===== config.mk =====
export PLATFORM = ihp-sg13g2
export DESIGN_NAME = fifo_byte_serializer
export DESIGN_NICKNAME = d
export VERILOG_FILES = /design/src/rtl/fifo_byte_serializer.sv
export SDC_FILE = /design/constraint.sdc
export NUM_CORES = 1
export LEC_CHECK = 0
export ABC_AREA = 0
export BUFFER_PORTS_ARGS = -buffer_cell sg13g2_buf_2
export CAP_MARGIN = 5
export CORE_MARGIN = 22
export CORE_UTILIZATION = 52
export DETAILED_ROUTE_END_ITERATION = 8
export HOLD_SLACK_MARGIN = 0.12
export PLACE_DENSITY = 0.89
export SYNTH_ARGS = -nofsm -noshare
export SYNTH_HDL_FRONTEND = slang
export SYNTH_SLANG_ARGS = --single-unit

===== constraint.sdc =====
create_clock -name r_clk -period 1.1 [get_ports r_clk]
set_input_delay 0.22 -clock r_clk [delete_from_list [all_inputs] [get_ports r_clk]]
set_output_delay 0.22 -clock r_clk [all_outputs]
set_load 0.05 [all_outputs]

===== src/rtl/fifo_byte_serializer.sv =====
// fifo_byte_serializer
// Pops a programmed number of bytes from the tag's byte FIFO and shifts each
// one out MSB-first, one bit per (bit_div+1) clocks, with a strobe on the
// first cycle of every bit. Flags FIFO underrun between bytes of a frame.
module fifo_byte_serializer #(
  parameter int DIV_WIDTH = 8,
  parameter int CNT_WIDTH = 8
) (
  input  logic                 r_clk,
  input  logic                 reset,
  input  logic                 start,
  input  logic [CNT_WIDTH-1:0] byte_count,
  input  logic [DIV_WIDTH-1:0] bit_div,
  input  logic                 fifo_empty,
  input  logic [7:0]           fifo_data,
  output logic                 fifo_read,
  output logic                 tx_bit,
  output logic                 tx_strobe,
  output logic                 busy,
  output logic                 done,
  output logic                 underrun
);

  localparam logic [2:0] S_IDLE  = 3'd0;
  localparam logic [2:0] S_FETCH = 3'd1;
  localparam logic [2:0] S_LOAD  = 3'd2;
  localparam logic [2:0] S_SHIFT = 3'd3;
  localparam logic [2:0] S_DONE  = 3'd4;

  localparam logic [CNT_WIDTH-1:0] CNT_ONE = CNT_WIDTH'(1);
  localparam logic [DIV_WIDTH-1:0] DIV_ONE = DIV_WIDTH'(1);

  logic [2:0]           state;
  logic [CNT_WIDTH-1:0] bytes_left;
  logic [DIV_WIDTH-1:0] div_q;
  logic [DIV_WIDTH-1:0] div_cnt;
  logic [2:0]           bit_idx;
  logic [7:0]           shift_reg;
  logic                 sent_any;
  logic                 underrun_q;

  wire bit_end = (div_cnt == '0);
  wire last_bit = (bit_idx == 3'd0);

  // Frame control: state sequencing, byte accounting and underrun tracking.
  always_ff @(posedge r_clk or posedge reset) begin
    if (reset) begin
      state      <= S_IDLE;
      bytes_left <= '0;
      div_q      <= '0;
      sent_any   <= 1'b0;
      underrun_q <= 1'b0;
    end else begin
      case (state)
        S_IDLE: begin
          if (start) begin
            underrun_q <= 1'b0;
            sent_any   <= 1'b0;
            if (byte_count != '0) begin
              bytes_left <= byte_count;
              div_q      <= bit_div;
              state      <= S_FETCH;
            end else begin
              state <= S_DONE;
            end
          end
        end
        S_FETCH: begin
          // An empty FIFO before the first byte is just a slow start, not an underrun.
          if (!fifo_empty) state <= S_LOAD;
          else if (sent_any) underrun_q <= 1'b1;
        end
        S_LOAD: state <= S_SHIFT;
        S_SHIFT: begin
          if (bit_end && last_bit) begin
            if (bytes_left == CNT_ONE) begin
              state <= S_DONE;
            end else begin
              bytes_left <= bytes_left - CNT_ONE;
              sent_any   <= 1'b1;
              state      <= S_FETCH;
            end
          end
        end
        S_DONE:  state <= S_IDLE;
        default: state <= S_IDLE;
      endcase
    end
  end

  // Bit datapath: byte load, per-bit period counter and MSB-first shift.
  always_ff @(posedge r_clk or posedge reset) begin
    if (reset) begin
      shift_reg <= '0;
      bit_idx   <= '0;
      div_cnt   <= '0;
    end else if (state == S_LOAD) begin
      shift_reg <= fifo_data;
      bit_idx   <= 3'd7;
      div_cnt   <= div_q;
    end else if (state == S_SHIFT) begin
      if (!bit_end) begin
        div_cnt <= div_cnt - DIV_ONE;
      end else if (!last_bit) begin
        shift_reg <= {shift_reg[6:0], 1'b0};
        bit_idx   <= bit_idx - 3'd1;
        div_cnt   <= div_q;
      end
    end
  end

  // The counter sits at the latched divisor only on the first cycle of a bit,
  // so that compare doubles as the strobe (every cycle when bit_div is 0).
  assign fifo_read = (state == S_FETCH) && !fifo_empty;
  assign tx_bit    = (state == S_SHIFT) && shift_reg[7];
  assign tx_strobe = (state == S_SHIFT) && (div_cnt == div_q);
  assign busy      = (state != S_IDLE);
  assign done      = (state == S_DONE);
  // Visible from the first empty FETCH cycle, sticky thereafter.
  assign underrun  = underrun_q || ((state == S_FETCH) && fifo_empty && sent_any);

endmodule


==> flow_metrics.env <==
export IMPL_status="finished, violations left"
export IMPL_violations="setup timing"
export IMPL_first_global_vias=2475
export IMPL_yosys_top_cells_count="dfrbpq_1 (40), mux2_1 (23), nand2_1 (17), o21ai_1 (17)"
export IMPL_hold_start="bit_div[0]"
export IMPL_finalNonFillerCells=403
export IMPL_seq_area_frac_synth_pct=46.9
export IMPL_cts_buffers=9
export IMPL_hpwlAfterDp_um=6770
export IMPL_drc_errors=0
export IMPL_finalSetupViolations=44
export IMPL_powerDensity_nw_per_um2=1320
export IMPL_antenna_found_initial=0
export IMPL_hp_class="in -> reg"
export IMPL_holdPathEnd="div_q[0]"
export IMPL_fp_row_count=23
export IMPL_critical_path_arrival_ns=1.23
export IMPL_tapCellCount=0
export IMPL_synth_largest_area_cell="dfrbpq_1"
export IMPL_grt_overflow=0
export IMPL_cts_sinks=40
export IMPL_required_ns=0.88
export IMPL_ys_types=31
export IMPL_layout_nets=426
export IMPL_areaGrowthSynthToFinish_pct=46.2
export IMPL_grt_pass1_wl_um=16400
export IMPL_dp_cells=355
export IMPL_ys_ff_latch=40
export IMPL_core_area_um2=7760
export IMPL_relSlewSlack_pct=90.0
export IMPL_rrSetupSlack_ns=-0.26
export IMPL_path_max_fanout=2
export IMPL_yosysMostFrequentCell="dfrbpq_1"
export IMPL_diodes=0
export IMPL_globalplace_congestion=0.493
export IMPL_clk_root_buffer_cell="buf_4"
export IMPL_synth_net_count=275
export IMPL_hold_path_depth=3
export IMPL_synthTopCellsByArea="dfrbpq_1 (47%), mux2_1 (10%), o21ai_1 (3.7%)"
export IMPL_die_w_um=134
export IMPL_numPortBuffers=33
export IMPL_yosysWarningCount=1
export IMPL_drv_cap=0
export IMPL_die_y_um=134
export IMPL_multi_input_area_um2=2220
export IMPL_r2r_start="state[1]"
export IMPL_synth_cell_area_um2=4180
export IMPL_syn_inst=247
export IMPL_via_per_inst=6.76
export IMPL_io_pins=34
export IMPL_ir_drop_v=0.0154
export IMPL_start_util_pct=53.9
export IMPL_synthFlopType="dfrbpq_1"
export IMPL_tightest_slew_ns=0.252
export IMPL_clkLatencyLatePin_ns=0.24
export IMPL_fill_cells=256
export IMPL_synth_top_area_share_pct=46.9
export IMPL_grt_max_degree=9
export IMPL_max_freq_mhz=688
export IMPL_vias=2723
export IMPL_postSynthAreaPerCell_um2=16.9
export IMPL_clock_skew_ns=0.00968
export IMPL_drt_pass1_iter_count=4
export IMPL_rr_worst_depth=10
export IMPL_maxSlewViolCount=0
export IMPL_fin_crit_ns=1.45
export IMPL_post_route_period_util_pct=132
export IMPL_total_power_mw=8.06
export IMPL_cts_max_level=3
export IMPL_ant_nets=0
export IMPL_clk_path_buf_depth=2
export IMPL_avgRoutedWirePerCell_um=30.2
export IMPL_seq_area_um2=1970
export IMPL_p_leak_nw=168
export IMPL_endpoint_kind="primary output"
export IMPL_cp_start_kind="register"
export IMPL_rsz0062_at_grt="true"
export IMPL_drv_fanout=0
export IMPL_drt_total_wl_um=12200
export IMPL_cts_tree="done"
export IMPL_clk_pin_slew_ns=0.05
export IMPL_setup_slack_ns=-0.354
export IMPL_hold_viol=0
export IMPL_drive_gt1_share_pct=30.3
export IMPL_critPathKind="reg -> out"
export IMPL_dieArea_um2=17900
export IMPL_drt_iter0_drc=257
export IMPL_r2r_end="bytes_left[0]"
export IMPL_grt_total_usage_pct=8.40
-- power by group --
group | switching (mW) | internal [mW] | total (mW)
Combinational | 2.04 | 2.03 | 4.07
Sequential | 0.337 | 2.92 | 3.26
Clock | 0.361 | 0.371 | 0.733
-- repair_timing --
action                     CTS  global route
setup endpoints to repair   43            45
setup buffers               24            13
hold buffers                 0             0
gates resized for setup     58            33
pin swaps                   18            20
-- logic make-up after synthesis --
logic type / synth area share [%]
AO/OA/AOI/OAI: 11.5
AND/OR/NAND/NOR: 22.3
multiplexers: 9.98
flip-flops: 46.9
XOR/XNOR: 4.51
buffers and inverters: 4.86
-- cell usage in the layout, fill, tap and decap left out, drive strengths merged, types with 6 or more instances in the layout --
cell and count:
inv 14, xnor2 7, or3 6, nand2 17, dfrbpq 40, mux2 23, nor3 19, xor2 6
o21ai 17, nand3 15, buf 169, nor2 9, a21oi 16, nor4 11
-- final cells by class --
type                    instances  share of cell area [%]
clock buffers                  16                    2.97
inverters                      14                    1.57
multi-input cells             180                    36.3
flip-flops and latches         40                    32.2
repair buffers                153                    27.0
-- worst max-delay path, cell delays in order (launching register included) --
cell and delay (ns):
dfrbpq_2 0.20, buf_2 0.08, xor2_1 0.11, nor4_2 0.13, nand3_1 0.14, nor4_2 0.19
buf_8 0.15
-- how the worst max path moves through the flow --
stage,end,cells past startpoint,start,slack (ns)
CTS,tx_strobe,6,div_cnt[0],-0.27
finish,tx_strobe,6,div_cnt[0],-0.35
detailed placement,bytes_left[4],7,state[1],-0.16
global route,tx_strobe,6,div_cnt[0],-0.45
global placement,div_q[4],6,start,-0.12
floorplan,tx_strobe,5,state[1],-0.15
-- per-layer routing --
| metal | up-vias | wire length [um] | global-route usage, % |
|---|---|---|---|
| Metal5 | - | 35 | 0 |
| Metal4 | 4 | 1760 | 0.826 |
| Metal3 | 264 | 4550 | 11.3 |
| Metal2 | 1223 | 5820 | 23.1 |
| Metal1 | 1232 | - | - |
-- per-stage QoR --
| stage | area [um2] | setup WS (ns) | setup TNS (ns) | util, % | hold slack [ns] |
|---|---|---|---|---|---|
| floorplan | 4230 | -0.152 | -1.94 | - | 0.264 |
| global placement | 5080 | -0.124 | -2.33 | 65.4 | 0.278 |
| detailed placement | 5080 | -0.162 | -3.44 | 65.4 | 0.300 |
| CTS | 5780 | -0.269 | -2.56 | 74.5 | 0.133 |
| global route | 6110 | -0.455 | -9.49 | 78.7 | 0.131 |
| finish | 6110 | -0.354 | -7.30 | 78.7 | 0.144 |
(Power assumes the default switching activity.)
